[src/rtl/ps2_key_decoder_if.sv]
// PS/2 keyboard pins and decoded key events.
// The decoder is the slave; the keyboard side is the master.
interface ps2_key_decoder_if;
    logic       ps2_clk;
    logic       ps2_data;
    logic [8:0] keyCode;
    logic       make;
    logic       brake;
    logic       keyPressed;
    logic       frameErr;

    modport master (
        output ps2_clk,
        output ps2_data,
        input  keyCode,
        input  make,
        input  brake,
        input  keyPressed,
        input  frameErr
    );

    modport slave (
        input  ps2_clk,
        input  ps2_data,
        output keyCode,
        output make,
        output brake,
        output keyPressed,
        output frameErr
    );
endinterface

[src/rtl/ps2_key_decoder.sv]
// PS/2 Set-2 receiver: deframes bytes, decodes E0/F0 sequences,
// emits make/brake pulses and a held level for one tracked key.
module ps2_key_decoder #(
    parameter logic [8:0] KEY_CODE       = 9'h05A,
    parameter int         TIMEOUT_CYCLES = 50000
) (
    input  logic          clk,
    input  logic          resetN,
    ps2_key_decoder_if.slave bus
);
    localparam int WDW = $clog2(TIMEOUT_CYCLES + 1);
    localparam logic [WDW-1:0] TO = WDW'(TIMEOUT_CYCLES);

    typedef enum logic [1:0] {
        S_IDLE,
        S_DATA,
        S_PARITY,
        S_STOP
    } state_t;

    logic           r_clk_s1;
    logic           r_clk_s2;
    logic           r_clk_prev;
    logic           r_dat_s1;
    logic           r_dat_s2;
    logic           w_fe;

    state_t         r_state;
    logic [7:0]     r_shift;
    logic [2:0]     r_bitcnt;
    logic           r_par_ok;
    logic [WDW-1:0] r_wd;
    logic           r_byte_valid;
    logic           r_frame_err;

    logic           r_ext;
    logic           r_brk;
    logic [8:0]     r_key_code;
    logic           r_make;
    logic           r_brake;
    logic           r_key_pressed;
    logic [8:0]     w_code;

    assign w_fe   = r_clk_prev & ~r_clk_s2;
    assign w_code = {r_ext, r_shift};

    assign bus.keyCode    = r_key_code;
    assign bus.make       = r_make;
    assign bus.brake      = r_brake;
    assign bus.keyPressed = r_key_pressed;
    assign bus.frameErr   = r_frame_err;

    // Two-flop synchronizers plus a delayed clock copy for edge detect.
    always_ff @(posedge clk or negedge resetN) begin
        if (!resetN) begin
            r_clk_s1   <= 1'b1;
            r_clk_s2   <= 1'b1;
            r_clk_prev <= 1'b1;
            r_dat_s1   <= 1'b1;
            r_dat_s2   <= 1'b1;
        end else begin
            r_clk_s1   <= bus.ps2_clk;
            r_clk_s2   <= r_clk_s1;
            r_clk_prev <= r_clk_s2;
            r_dat_s1   <= bus.ps2_data;
            r_dat_s2   <= r_dat_s1;
        end
    end

    // Frame FSM with watchdog; yields one-cycle byte or error strobes.
    always_ff @(posedge clk or negedge resetN) begin
        if (!resetN) begin
            r_state      <= S_IDLE;
            r_shift      <= '0;
            r_bitcnt     <= '0;
            r_par_ok     <= 1'b0;
            r_wd         <= '0;
            r_byte_valid <= 1'b0;
            r_frame_err  <= 1'b0;
        end else begin
            r_byte_valid <= 1'b0;
            r_frame_err  <= 1'b0;
            if (w_fe) begin
                r_wd <= '0;
                unique case (r_state)
                    S_IDLE: begin
                        if (!r_dat_s2) begin
                            r_shift  <= '0;
                            r_bitcnt <= '0;
                            r_state  <= S_DATA;
                        end else begin
                            r_frame_err <= 1'b1;
                        end
                    end
                    S_DATA: begin
                        r_shift  <= {r_dat_s2, r_shift[7:1]};
                        r_bitcnt <= r_bitcnt + 3'd1;
                        if (r_bitcnt == 3'd7)
                            r_state <= S_PARITY;
                    end
                    S_PARITY: begin
                        r_par_ok <= ^{r_shift, r_dat_s2};
                        r_state  <= S_STOP;
                    end
                    S_STOP: begin
                        if (r_par_ok && r_dat_s2)
                            r_byte_valid <= 1'b1;
                        else
                            r_frame_err <= 1'b1;
                        r_state <= S_IDLE;
                    end
                    default: r_state <= S_IDLE;
                endcase
            end else if (r_state != S_IDLE) begin
                if (r_wd >= TO) begin
                    r_state     <= S_IDLE;
                    r_frame_err <= 1'b1;
                    r_wd        <= '0;
                end else begin
                    r_wd <= r_wd + 1'b1;
                end
            end else begin
                r_wd <= '0;
            end
        end
    end

    // Prefix tracking and event generation; errors discard prefixes.
    always_ff @(posedge clk or negedge resetN) begin
        if (!resetN) begin
            r_ext         <= 1'b0;
            r_brk         <= 1'b0;
            r_key_code    <= '0;
            r_make        <= 1'b0;
            r_brake       <= 1'b0;
            r_key_pressed <= 1'b0;
        end else begin
            r_make  <= 1'b0;
            r_brake <= 1'b0;
            if (r_frame_err) begin
                r_ext <= 1'b0;
                r_brk <= 1'b0;
            end else if (r_byte_valid) begin
                if (r_shift == 8'hE0) begin
                    r_ext <= 1'b1;
                end else if (r_shift == 8'hF0) begin
                    r_brk <= 1'b1;
                end else begin
                    r_key_code <= w_code;
                    if (r_brk) begin
                        r_brake <= 1'b1;
                        if (w_code == KEY_CODE)
                            r_key_pressed <= 1'b0;
                    end else begin
                        r_make <= 1'b1;
                        if (w_code == KEY_CODE)
                            r_key_pressed <= 1'b1;
                    end
                    r_ext <= 1'b0;
                    r_brk <= 1'b0;
                end
            end
        end
    end
endmodule

[src/flat_wrapper.sv]
// flat-port wrapper written by rule: the top's interface ports become plain ports
module ps2_key_decoder_flat 
#(
    parameter logic [8:0] KEY_CODE       = 9'h05A,
    parameter int         TIMEOUT_CYCLES = 50000
)
  (clk, resetN, bus_ps2_clk, bus_ps2_data, bus_keyCode, bus_make, bus_brake, bus_keyPressed, bus_frameErr);
  ps2_key_decoder_if bus_i ();
  input  logic clk;
  input  logic resetN;
  input wire logic [$bits(bus_i.ps2_clk)-1:0] bus_ps2_clk;
  input wire logic [$bits(bus_i.ps2_data)-1:0] bus_ps2_data;
  output wire logic [$bits(bus_i.keyCode)-1:0] bus_keyCode;
  output wire logic [$bits(bus_i.make)-1:0] bus_make;
  output wire logic [$bits(bus_i.brake)-1:0] bus_brake;
  output wire logic [$bits(bus_i.keyPressed)-1:0] bus_keyPressed;
  output wire logic [$bits(bus_i.frameErr)-1:0] bus_frameErr;
  assign bus_i.ps2_clk = bus_ps2_clk;
  assign bus_i.ps2_data = bus_ps2_data;
  assign bus_keyCode = bus_i.keyCode;
  assign bus_make = bus_i.make;
  assign bus_brake = bus_i.brake;
  assign bus_keyPressed = bus_i.keyPressed;
  assign bus_frameErr = bus_i.frameErr;
  ps2_key_decoder #(.KEY_CODE(KEY_CODE), .TIMEOUT_CYCLES(TIMEOUT_CYCLES)) u_core (.clk(clk), .resetN(resetN), .bus(bus_i));
endmodule
[config.mk]
export PLATFORM = asap7
export DESIGN_NAME = ps2_key_decoder_flat
export DESIGN_NICKNAME = d
export VERILOG_FILES = /design/src/rtl/ps2_key_decoder_if.sv /design/src/rtl/ps2_key_decoder.sv /design/src/flat_wrapper.sv
export SDC_FILE = /design/constraint.sdc
export NUM_CORES = 1
export LEC_CHECK = 0
export BUFFER_PORTS_ARGS = -buffer_cell BUFx2_ASAP7_75t_R
export CAP_MARGIN = 20
export CORE_AREA = 1 1 15.3 8.4
export CORNER = TC
export DETAILED_ROUTE_END_ITERATION = 10
export DIE_AREA = 0 0 16.3 9.4
export PLACE_DENSITY = 0.61
export SLEW_MARGIN = 10
export SYNTH_ARGS = -nofsm -noshare
export SYNTH_HDL_FRONTEND = slang
export SYNTH_SLANG_ARGS = --single-unit
[constraint.sdc]
# times in ps, capacitances in fF
create_clock -name clk -period 400 [get_ports clk]
set_input_delay 40 -clock clk [delete_from_list [all_inputs] [get_ports clk]]
set_output_delay 40 -clock clk [all_outputs]
set_load 0.5 [all_outputs]
### After elaboration in Yosys (flattened, before gate mapping)

Index checks and enable logic that the tools add are counted.
Widths: inputs -> output; s select.

| cells by class | value |
|---|---|
| magnitude comparators | 1 |
| add/sub/neg operators | 2 |
| equality and inequality tests | 12 |
| multiplexer cells | 43 |
| reduce and logical (&&, ||, !) cells | 15 |
| bitwise operators | 5 |

Operator list:

| kind | count |
|---|---|
| $mux 16 | 3 |
| $mux 1 | 29 |
| $add 16x1->16 const B | 1 |
| $eq 8x8->1 const B | 2 |
| $ge 16x16->1 const B | 1 |
| $pmux 8 s2 | 1 |
| $mux 2 | 5 |
| $reduce_bool 2->1 | 5 |
| $eq 9x7->1 const B | 1 |
| $reduce_xor 9->1 | 1 |
| $mux 8 | 1 |
| $pmux 2 s4 | 1 |
| $reduce_and 4->1 | 2 |
| $ne 3x3->1 const B | 2 |
| $pmux 3 s2 | 1 |
| $reduce_and 2->1 | 3 |
| $reduce_and 5->1 | 1 |
| $eq 2x2->1 const B | 2 |
| $not 1->1 | 4 |
| $add 3x1->3 const B | 1 |
| $eq 3x3->1 const B | 1 |
| $mux 3 | 1 |
| $ne 3x1->1 const B | 1 |
| $reduce_and 3->1 | 1 |
| 7 further kinds | 7 |

| storage, ports and cells | value |
|---|---|
| input port bits | 4 |
| register bits | 51 |
| logic and storage cells | 96 |

### Depth between registers and ports, before layout

Gate-level depths: netlist (run 1).

| depth | value |
|---|---|
| depth after elaboration | 5 |
| gate-level depth with buffers | 6 |
| gate-level depth less buffers | 5 |

### Worst setup path before layout (run 1)

No wires, ideal clock.

| path | value |
|---|---|
| path kind | register to register |
| start point | register u_core.r_wd[0] |
| end point | register u_core.r_wd[13] |
| library setup time | 18.8 ps |
| clock period less this slack | 296.7 ps |
| cell stages (with the launch flop) | 7 |
| arrival | 277.9 ps |
| slack | 103.3 ps |
| cell sequence | DFFASRHQNx1 > OR5x1 > BUFx3 > OR3x1 > OR3x1 > XOR2x2 > AND2x2 |

| between the ends | value |
|---|---|
| longest elaborated chain between the ends | 4 |
| elaborated cells on any way between the ends | 5 |

RTL lines:

| element | RTL line | source |
|---|---|---|
| from (decl) | ps2_key_decoder.sv:32 | `logic [WDW-1:0] r_wd;` |
| from (signal assigned) | ps2_key_decoder.sv:120 | `r_wd <= r_wd + 1'b1;` |
| $add 16x1->16 or $ge 16x16->1 (tied branches) | ps2_key_decoder.sv:120, ps2_key_decoder.sv:115 |  |
| $mux 16 (*) | ps2_key_decoder.sv:115 | `if (r_wd >= TO) begin` |
| $mux 16 (*) | ps2_key_decoder.sv:114 | `end else if (r_state != S_IDLE) begin` |
| $mux 16 (*) | ps2_key_decoder.sv:83 | `if (w_fe) begin` |

Mark *: on every way between the ends. The rest lies on a longest branch, timed or not.
A chain may end at the register's enable or synchronous reset.

### Worst setup path in the final report (run 1)

| path | value |
|---|---|
| start point | register u_core.r_state[0] |
| end point | register u_core.r_bitcnt[1] |

| between the ends | value |
|---|---|
| longest elaborated chain between the ends | 3 |
| elaborated cells on any way between the ends | 6 |

RTL lines:

| element | RTL line | source |
|---|---|---|
| from (decl) | ps2_key_decoder.sv:28 | `state_t r_state;` |
| from (signal assigned) | ps2_key_decoder.sv:73 | `r_state <= S_IDLE;` |
| from (signal assigned) | ps2_key_decoder.sv:90 | `r_state <= S_DATA;` |
| from (signal assigned) | ps2_key_decoder.sv:99 | `r_state <= S_PARITY;` |
| $logic_not 2->1 or $eq 2x1->1 (tied branches) | ps2_key_decoder.sv:85 | `unique case (r_state)` |
| $ne 2x2->1 (no line) or $reduce_bool 2->1 (tied branches) | -- |  |
| $reduce_and 3->1 (no line) | -- |  |
| to (signal assigned) | ps2_key_decoder.sv:97 | `r_bitcnt <= r_bitcnt + 3'd1;` |
| to (decl) | ps2_key_decoder.sv:30 | `logic [2:0] r_bitcnt;` |

Parallel ways exist; a longest one is shown, timed or not.

==> flow_metrics.tcl, run 1 <==
set metrics [dict create \
    globalplace.congestion 0.532 \
    finalCritPeriodShare 0.809 \
    io_buffer_count 16 \
    via_count 2207 \
    pin_count 17 \
    fin_util 0.391 \
    clock_path_buffers 2 \
    ir_drop_mv 2.25 \
    r2r_slack_ps 76 \
    synth_warnings 1 \
    cts_setup_buffers 0 \
    overflow 0 \
    min_path_cells 3 \
    maxCapViolations 0 \
    wire_per_inst_um 1.67 \
    p_leak_nw 26.3 \
    r2r-end "u_core.r_bitcnt[1]" \
    die_area_um2 153 \
    status "finished, final reports clean" \
    period_needed_ps 324 \
    cp_max_fo 13 \
    crit_arrival_ps 366 \
    die_w_um 16.3 \
    syn2layout_area_growth_pct 15.0 \
    drive_above_1_share 0.227 \
    clk_pin_slew_ps 29 \
    route.detailed.drc 0 \
    finalNonFillerCells 345 \
    hold_viol 0 \
    drt_pre_antenna_iters 3 \
    hold_end "u_core.r_clk_s1" \
    cts_tree "done" \
    initial_utilization 0.340 \
    place_hpwl_um 413 \
    cts_sinks 51 \
    powerDensity_mw_per_mm2 9020 \
    grt_start_max_net_pins 52 \
    fin_nets 294 \
    grt_use_total 0.0491 \
    hold_path_class "in2reg" \
    postSynthCellCount 222 \
    antennaDiodeCount 0 \
    synth_seq_area_share 0.548 \
    start_kind "flop" \
    worst_slew_pin_slew_ps 251 \
    cp.required_ps 443 \
    setup_viol 0 \
    grt_pass1_vias 1940 \
    critPathCaptureType "flop" \
    syn_avg_cell_area_um2 0.159 \
    rows 27 \
    syn_area_um2 35.3 \
    r2r_start "u_core.r_state[0]" \
    drt-vias-per-instance 6.40 \
    synth-seq-cells 51 \
    hold_start "bus_ps2_clk" \
    path_class "reg2reg" \
    relSlewSlack 0.216 \
    drt_wl_total_um 577 \
    cts_inserted_buffers 5 \
    dp_cells 333 \
    worstSkewPairLatency_ps 59 \
    core_um2 104 \
    grt_pass1_wl_um 952 \
    ys_types 28 \
    root_buffer "BUFx4" \
    drtIter0Drc 92 \
    ant_nets 0 \
    floorplan.die.height_um 9.40 \
    reg2reg_depth 5 \
    skew_ps 3.70 \
    fmax_mhz 3090 \
    slew_violations 0 \
    cts-htree-levels 2 \
    totalNegativeSetupSlack_ps 0 \
    rsz0062_at_grt "no" \
]
-- how the worst max path moves through the flow --
stage | start | end | slack, ps | depth (start not counted)
CTS | u_core.r_state[0] | u_core.r_bitcnt[1] | 76 | 5
global placement | u_core.r_wd[0] | u_core.r_wd[13] | 90 | 5
finish | u_core.r_state[0] | u_core.r_bitcnt[1] | 76 | 5
detailed placement | u_core.r_state[0] | u_core.r_bitcnt[1] | 81 | 5
floorplan | u_core.r_wd[0] | u_core.r_wd[13] | 103 | 6
global route | u_core.r_state[0] | u_core.r_bitcnt[1] | 64 | 5
-- critical path, cell delays in order (launching register included) --
cell and delay, ps:
DFFASRHQNx1 84, INVx1 44, OR3x1 37, AND3x1 82
AND4x1 42, AO21x1 17
-- report_power, final --
| part | switching [mW] | internal (mW) |
|---|---|---|
| clock | 0.0513 | 0.0262 |
| sequential | 0.0311 | 0.133 |
| combinational | 0.0614 | 0.0631 |
-- registers in the layout, summed over array words and instances (netlist names) --
register               count
u_core.r_wd               16
u_core.bus.keyCode         9
u_core.r_shift             8
u_core.r_bitcnt            3
u_core.r_state             2
u_core.bus.brake           1
u_core.bus.frameErr        1
u_core.bus.keyPressed      1
u_core.bus.make            1
u_core.r_brk               1
u_core.r_byte_valid        1
u_core.r_clk_prev          1
u_core.r_clk_s1            1
u_core.r_clk_s2            1
u_core.r_dat_s1            1
u_core.r_dat_s2            1
u_core.r_ext               1
u_core.r_par_ok            1
-- routing by layer --
layer  routed length [um]  part of all wire  GRT usage  vias up
M1                      -                 -          -      824
M2                    280              0.49      0.136     1245
M3                    237              0.41     0.0781      124
M4                     51             0.088     0.0196       14
M5                      7             0.012    0.00801        0
M6                      0                 0          0        0
M7                      0                 0          0        -
-- timing repair --
action,in CTS,in global routing
endpoints found under the setup margin,0,0
hold buffers,4,0
resized for setup,0,0
hold endpoints to repair,2,0
-- per-stage QoR --
stage / hold WS [ps] / instance area (um2) / total power, mW / setup WS (ps)
global route: 6.88 / 40.6 / 0.381 / 64.2
global placement: 45.5 / 39.6 / 0.290 / 90.1
floorplan: 13.3 / 37.5 / 0.271 / 103
finish: 11.0 / 40.6 / 0.366 / 76.3
detailed placement: 45.5 / 39.6 / 0.291 / 81.2
CTS: 8.98 / 40.6 / 0.368 / 76.4
-- cells in the mapped netlist (all sizes together) --
cell	count	area share
NAND2	17	0.042
OR3	13	0.032
TIEHI	1	0.0012
AND4	5	0.014
AOI211	1	0.0050
OR4	2	0.0058
XNOR2	7	0.032
XOR2	4	0.018
OR5	2	0.0066
OA21	12	0.035
BUF	10	0.021
INV	29	0.036
OAI21	8	0.026
AO21	8	0.020
AND5	1	0.0033
OR2	7	0.017
NAND3	3	0.014
AOI22	1	0.0041
AOI21	2	0.0066
AO221	1	0.0041
DFFASRHQN	51	0.55
NOR2	1	0.0025
OAI22	8	0.033
AND2	6	0.015
NOR3	1	0.0045
AND3	21	0.052
-- placed cells by master (no fill, tap or decap) --
cell / Yosys / routed
AND2x2: 6 / 6
AND3x1: 20 / 20
AND3x2: 1 / 1
AND4x1: 5 / 5
AND5x1: 1 / 1
AO21x1: 8 / 8
AO221x1: 1 / 1
AOI211x1: 1 / 1
AOI21x1: 2 / 2
AOI22x1: 1 / 1
BUFx2: 9 / 20
BUFx3: 1 / 1
BUFx4: 0 / 5
DFFASRHQNx1: 51 / 51
INVx1: 29 / 29
INVx3: 0 / 2
INVx4: 0 / 1
NAND2x1: 17 / 17
NAND3x1: 3 / 3
NOR2x1: 1 / 1
NOR3x1: 1 / 1
OA21x2: 12 / 12
OAI21x1: 8 / 8
OAI22x1: 8 / 8
OR2x2: 7 / 7
OR3x1: 13 / 13
OR4x1: 2 / 2
OR5x1: 2 / 2
TIEHIx1: 1 / 51
XNOR2x2: 7 / 7
XOR2x2: 4 / 4
-- area by class of cell --
| cell class | instances | area (um2) |
|---|---|---|
| Fill cell | 503 | 63.3 |
| Sequential cell | 51 | 19.3 |
| Multi-Input combinational cell | 131 | 13.9 |
| Tie cell | 51 | 2.23 |
| Tap cell | 54 | 1.57 |
| Timing Repair Buffer | 21 | 1.55 |
| Inverter | 29 | 1.27 |
| Clock buffer | 5 | 0.510 |
| Clock inverter | 3 | 0.233 |
-- logic make-up after synthesis --
| family | Yosys count | synth area share |
|---|---|---|
| compound gates | 41 | 0.134 |
| xor+xnor | 11 | 0.0500 |
| buf+inv | 39 | 0.0570 |
| flops | 51 | 0.548 |
| other cells | 1 | 0.00124 |
| simple gates | 79 | 0.210 |
Note: power is estimated with default switching activity, not from simulation.
==> run 2, diff against run 1 <==
--- a/config.mk
+++ b/config.mk
@@ -11,7 +11,7 @@
 export CORNER = TC
 export DETAILED_ROUTE_END_ITERATION = 10
 export DIE_AREA = 0 0 16.3 9.4
-export PLACE_DENSITY = 0.61
+export PLACE_DENSITY = 0.63
 export SLEW_MARGIN = 10
 export SYNTH_ARGS = -nofsm -noshare
 export SYNTH_HDL_FRONTEND = slang
==> constraint.sdc (replaced) <==
# times in ps, capacitances in fF
create_clock -name clk -period 290 [get_ports clk]
set_input_delay 29 -clock clk [delete_from_list [all_inputs] [get_ports clk]]
set_output_delay 29 -clock clk [all_outputs]
set_load 0.5 [all_outputs]
==> flow_metrics.tcl, run 2 (same netlist as run 1, synthesis figures left out) <==
set metrics [dict create \
    nFillCells 492 \
    root_buffer "BUFx4" \
    cpLargestDelayFamily "simple AND/OR/NAND/NOR gates" \
    dp_worst_setup_slack_ps 13.2 \
    cts_sinks 51 \
    cts_setup_buffers 0 \
    rows 27 \
    timing.hold.ws_ps 0.237 \
    drt-vias-per-instance 6.32 \
    finalCritPeriodShare 0.964 \
    via_count 2293 \
    pin_count 17 \
    cp.required_ps 333 \
    drt_pre_antenna_iters 3 \
    syn2layout_area_growth_pct 20.0 \
    overflow 0 \
    cts_tree "done" \
    fin_total_pwr_mw 0.543 \
    wire_per_inst_um 1.64 \
    grt_use_total 0.0491 \
    die_w_um 16.3 \
    critPathBufInv 0 \
    grt_pass1_wl_um 962 \
    die_area_um2 153 \
    io_buffer_count 16 \
    fin_nets 312 \
    core_um2 104 \
    rsz0062_at_grt "no" \
    status "finished, final reports clean" \
    hold_viol 0 \
    worst_slack_ps 10.4 \
    p_leak_nw 29.2 \
    initial_utilization 0.340 \
    largest_reg_flops 16 \
    cpMostUsedCell "OR3x1" \
    cp_max_fo 4 \
    maxCapViolations 0 \
    drt_wl_total_um 596 \
    globalplace.congestion 0.530 \
    clock_path_buffers 2 \
    drive_above_1_share 0.272 \
    place_hpwl_um 442 \
    antennaDiodeCount 0 \
    grt_start_max_net_pins 42 \
    clk_pin_slew_ps 27 \
    crit_arrival_ps 322 \
    crit_chain "OR5x1, OR3x1, OR3x1, XOR2x2, AND2x2" \
    start_kind "flop" \
    ant_nets 0 \
    skew_ps 4.17 \
    critPathCaptureType "flop" \
    crit_slowest_cell "DFFASRHQNx1" \
    final_cell_mix "DFFASRHQNx1 (51), TIEHIx1 (51), INVx1 (29), BUFx2 (24), AND3x1 (20)" \
    worstSkewPairLatency_ps 59 \
    hold_path_class "in2async" \
    slew_violations 0 \
    worst_slew_pin_slew_ps 136 \
    powerDensity_mw_per_mm2 12800 \
    slowest_delay_ps 73 \
    floorplan.die.height_um 9.40 \
    path_class "reg2reg" \
    grt_pass1_vias 1957 \
    cts-htree-levels 2 \
    setup_viol 0 \
    ir_drop_mv 4.31 \
    route.detailed.drc 0 \
    drtIter0Drc 76 \
    fmax_mhz 3580 \
    top_register "u_core.r_wd" \
    relSlewSlack 0.574 \
    period_needed_ps 280 \
    cts_inserted_buffers 5 \
]
run 2: changes by cell type in the layout (fill, tap and decap cells not counted):
| cell | delta |
|---|---|
| BUFx3 | +14 |
| INVx3 | -1 |
| BUFx8 | +1 |
| BUFx2 | +4 |
| BUFx10 | +1 |
| INVx4 | -1 |
run 2: layer usage:
layer	GRT usage	part of all wire	up-vias	wire length, um
M6	0	0	0	0
M4	0.0203	0.081	13	48
M7	0	0	-	0
M1	-	-	860	-
M2	0.138	0.50	1323	296
M3	0.0767	0.41	97	243
M5	0.00746	0.013	0	8
run 2: repair_timing:
item / CTS / global route
hold endpoints to repair: 12 / 2
hold buffers: 6 / 2
gates resized for setup: 0 / 0
setup endpoints to repair: 0 / 0
run 2: layout make-up:
class / count / area [um2] / share of cell area
Timing Repair Buffer: 39 / 3.06 / 0.0723
Tie cell: 51 / 2.23 / 0.0527
Tap cell: 54 / 1.57 / 0.0372
Clock buffer: 7 / 0.889 / 0.0210
Sequential cell: 51 / 19.3 / 0.457
Inverter: 29 / 1.27 / 0.0300
Clock inverter: 1 / 0.0729 / 0.00172
Multi-Input combinational cell: 131 / 13.9 / 0.328
run 2: final timing paths:
path	start	endpoint	slack, ps	cells past startpoint
setup / recovery	u_core.r_wd[2]	u_core.r_wd[13]	10	5
hold / removal	resetN	u_core.r_state[0]	0.2	3
setup reg to reg	u_core.r_wd[2]	u_core.r_wd[13]	10	5
hold reg to reg	u_core.r_clk_s1	u_core.r_clk_s2	46	1
max in group asynchronous	resetN	u_core.bus.keyCode[6]	236	3
min in group clk	bus_ps2_clk	u_core.r_clk_s1	18	4
run 2: power by group:
part	internal [mW]	leakage (nW)	switching, mW	total, mW
clock	0.0588	1.22	0.0659	0.125
sequential	0.183	7.56	0.0286	0.212
combinational	0.103	20.4	0.103	0.206
run 2: worst reg2reg max path: stages (launching register included):
cell and delay [ps]:
DFFASRHQNx1 73, OR5x1 58, OR3x1 37, OR3x1 40, XOR2x2 37, AND2x2 19
run 2: per-stage QoR:
step | instance area (um2) | instances | setup TNS (ps) | util
after global routing | 42.3 | 363 | 0 | 0.407
after global placement | 40.8 | 347 | 0 | 0.392
final | 42.3 | 363 | 0 | 0.407
after CTS | 42.2 | 361 | 0 | 0.406
after floorplan | 37.5 | 272 | -2.88 | -
after detailed placement | 40.8 | 347 | 0 | 0.392
==> run 3, diff against run 2 <==
--- a/config.mk
+++ b/config.mk
@@ -5,14 +5,14 @@
 export SDC_FILE = /design/constraint.sdc
 export NUM_CORES = 1
 export LEC_CHECK = 0
-export BUFFER_PORTS_ARGS = -buffer_cell BUFx2_ASAP7_75t_R
+export BUFFER_PORTS_ARGS = -buffer_cell BUFx4_ASAP7_75t_R
 export CAP_MARGIN = 20
 export CORE_AREA = 1 1 15.3 8.4
 export CORNER = TC
 export DETAILED_ROUTE_END_ITERATION = 10
 export DIE_AREA = 0 0 16.3 9.4
+export HOLD_SLACK_MARGIN = 15.0
 export PLACE_DENSITY = 0.63
-export SLEW_MARGIN = 10
 export SYNTH_ARGS = -nofsm -noshare
 export SYNTH_HDL_FRONTEND = slang
 export SYNTH_SLANG_ARGS = --single-unit
==> flow_metrics.tcl, run 3 (same netlist as run 1, synthesis figures left out) <==
set metrics [dict create \
    cp_max_fo 4 \
    worst_slack_ps 11.4 \
    clock_path_buffers 2 \
    cts_tree "done" \
    crit_chain "OR5x1, OR3x1, OR3x1, XOR2x2, AND2x2" \
    grt_pass1_wl_um 982 \
    hold_viol 0 \
    worstSkewPairLatency_ps 61 \
    root_buffer "BUFx4" \
    dp_cells 348 \
    largest_reg_flops 16 \
    slew_violations 0 \
    globalplace.congestion 0.512 \
    rows 27 \
    floorplan.die.height_um 9.40 \
    status "finished, final reports clean" \
    fin_area_um2 43.1 \
    m2_usage 0.136 \
    core_um2 104 \
    period_needed_ps 279 \
    critPathCaptureType "flop" \
    relSlewSlack 0.333 \
    grt_pass1_vias 2031 \
    drt-vias-per-instance 6.16 \
    slowest_delay_ps 71 \
    cpLargestDelayFamily "simple AND/OR/NAND/NOR gates" \
    die_w_um 16.3 \
    wire_per_inst_um 1.60 \
    fin_util 0.415 \
    crit_arrival_ps 324 \
    dpl_cell_area_um2 41.3 \
    antennaDiodeCount 0 \
    cts_setup_buffers 0 \
    cts-htree-levels 2 \
    cts_inserted_buffers 5 \
    crit_slowest_cell "DFFASRHQNx1" \
    via_count 2260 \
    die_area_um2 153 \
    setup_viol 0 \
    cp.required_ps 335 \
    use_m4 0.0211 \
    dp_worst_setup_slack_ps 17.2 \
    path_class "reg2reg" \
    finalNonFillerCells 367 \
    rsz0062_at_grt "no" \
    initial_utilization 0.340 \
    finalCritPeriodShare 0.961 \
    clk_pin_slew_ps 31 \
    fmax_mhz 3590 \
    grt_use_total 0.0504 \
    grt_start_max_net_pins 47 \
    grt_busiest_layer "M2" \
    syn2layout_area_growth_pct 22.2 \
    p_leak_nw 30.7 \
    final_cell_mix "DFFASRHQNx1 (51), TIEHIx1 (51), INVx1 (29), BUFx4 (21), AND3x1 (20)" \
    use_m3 0.0808 \
    route.detailed.drc 0 \
    maxCapViolations 0 \
    drt_pre_antenna_iters 3 \
    fin_nets 316 \
    start_kind "flop" \
    place_hpwl_um 422 \
    powerDensity_mw_per_mm2 12400 \
    ant_nets 0 \
    pin_count 17 \
    hold_path_class "in2reg" \
    cpMostUsedCell "OR3x1" \
    top_register "u_core.r_wd" \
    drtIter0Drc 89 \
    ir_drop_mv 3.39 \
    overflow 0 \
    drt_wl_total_um 586 \
    worst_slew_pin_slew_ps 214 \
    cts_sinks 51 \
    drive_above_1_share 0.281 \
    critPathBufInv 0 \
    io_buffer_count 16 \
    skew_ps 4.58 \
]
==> run 3: through the flow <==
step	hold slack (ps)	total power, mW	setup TNS (ps)
after floorplan	2.33	0.373	-2.88
after global placement	41.6	0.423	0
after detailed placement	41.6	0.426	0
after CTS	22.0	0.538	0
after global routing	19.2	0.556	0
final	22.4	0.534	0
==> run 3: worst reg2reg max path: cells and delay by family (launching register included) <==
kind / cells / stage delay [ps]
simple gates: 4 / 155
xor+xnor: 1 / 38
flops: 1 / 71
==> run 3: what timing repair did <==
action	4_1_cts	5_1_grt
hold buffers	11	0
gates resized for setup	0	0
endpoints found under the hold margin	53	0
==> run 3: final cells by class <==
class	count	area [um2]
clock buffer	5	0.510
clock inverter	3	0.481
fill	510	60.8
inverter	29	1.27
multi-input combinational	131	13.9
sequential	51	19.3
tap	54	1.57
tie	51	2.23
timing repair buffer	43	3.83
==> run 3: power breakdown <==
part           switching [mW]  total [mW]  internal (mW)
Sequential             0.0269       0.210          0.183
Combinational           0.103       0.213          0.109
Clock                  0.0747       0.112         0.0373
Total                   0.205       0.534          0.330
==> run 3: worst paths after layout <==
path | startpoint | to | slack [ps] | depth (start not counted)
min reg2reg | u_core.r_dat_s1 | u_core.r_dat_s2 | 44 | 1
max | u_core.r_wd[3] | u_core.r_wd[13] | 11 | 5
max in group asynchronous | resetN | u_core.r_wd[15] | 170 | 5
min in group asynchronous | resetN | u_core.r_dat_s2 | 30 | 5
max reg2reg | u_core.r_wd[3] | u_core.r_wd[13] | 11 | 5
min | bus_ps2_clk | u_core.r_clk_s1 | 22 | 4
==> run 3: per-layer routing <==
| metal | wire length [um] | vias to the layer above | share of wire |
|---|---|---|---|
| M7 | 0 | - | 0 |
| M6 | 0 | 0 | 0 |
| M5 | 12 | 0 | 0.020 |
| M4 | 50 | 16 | 0.085 |
| M3 | 241 | 100 | 0.41 |
| M2 | 282 | 1276 | 0.48 |
| M1 | - | 868 | - |
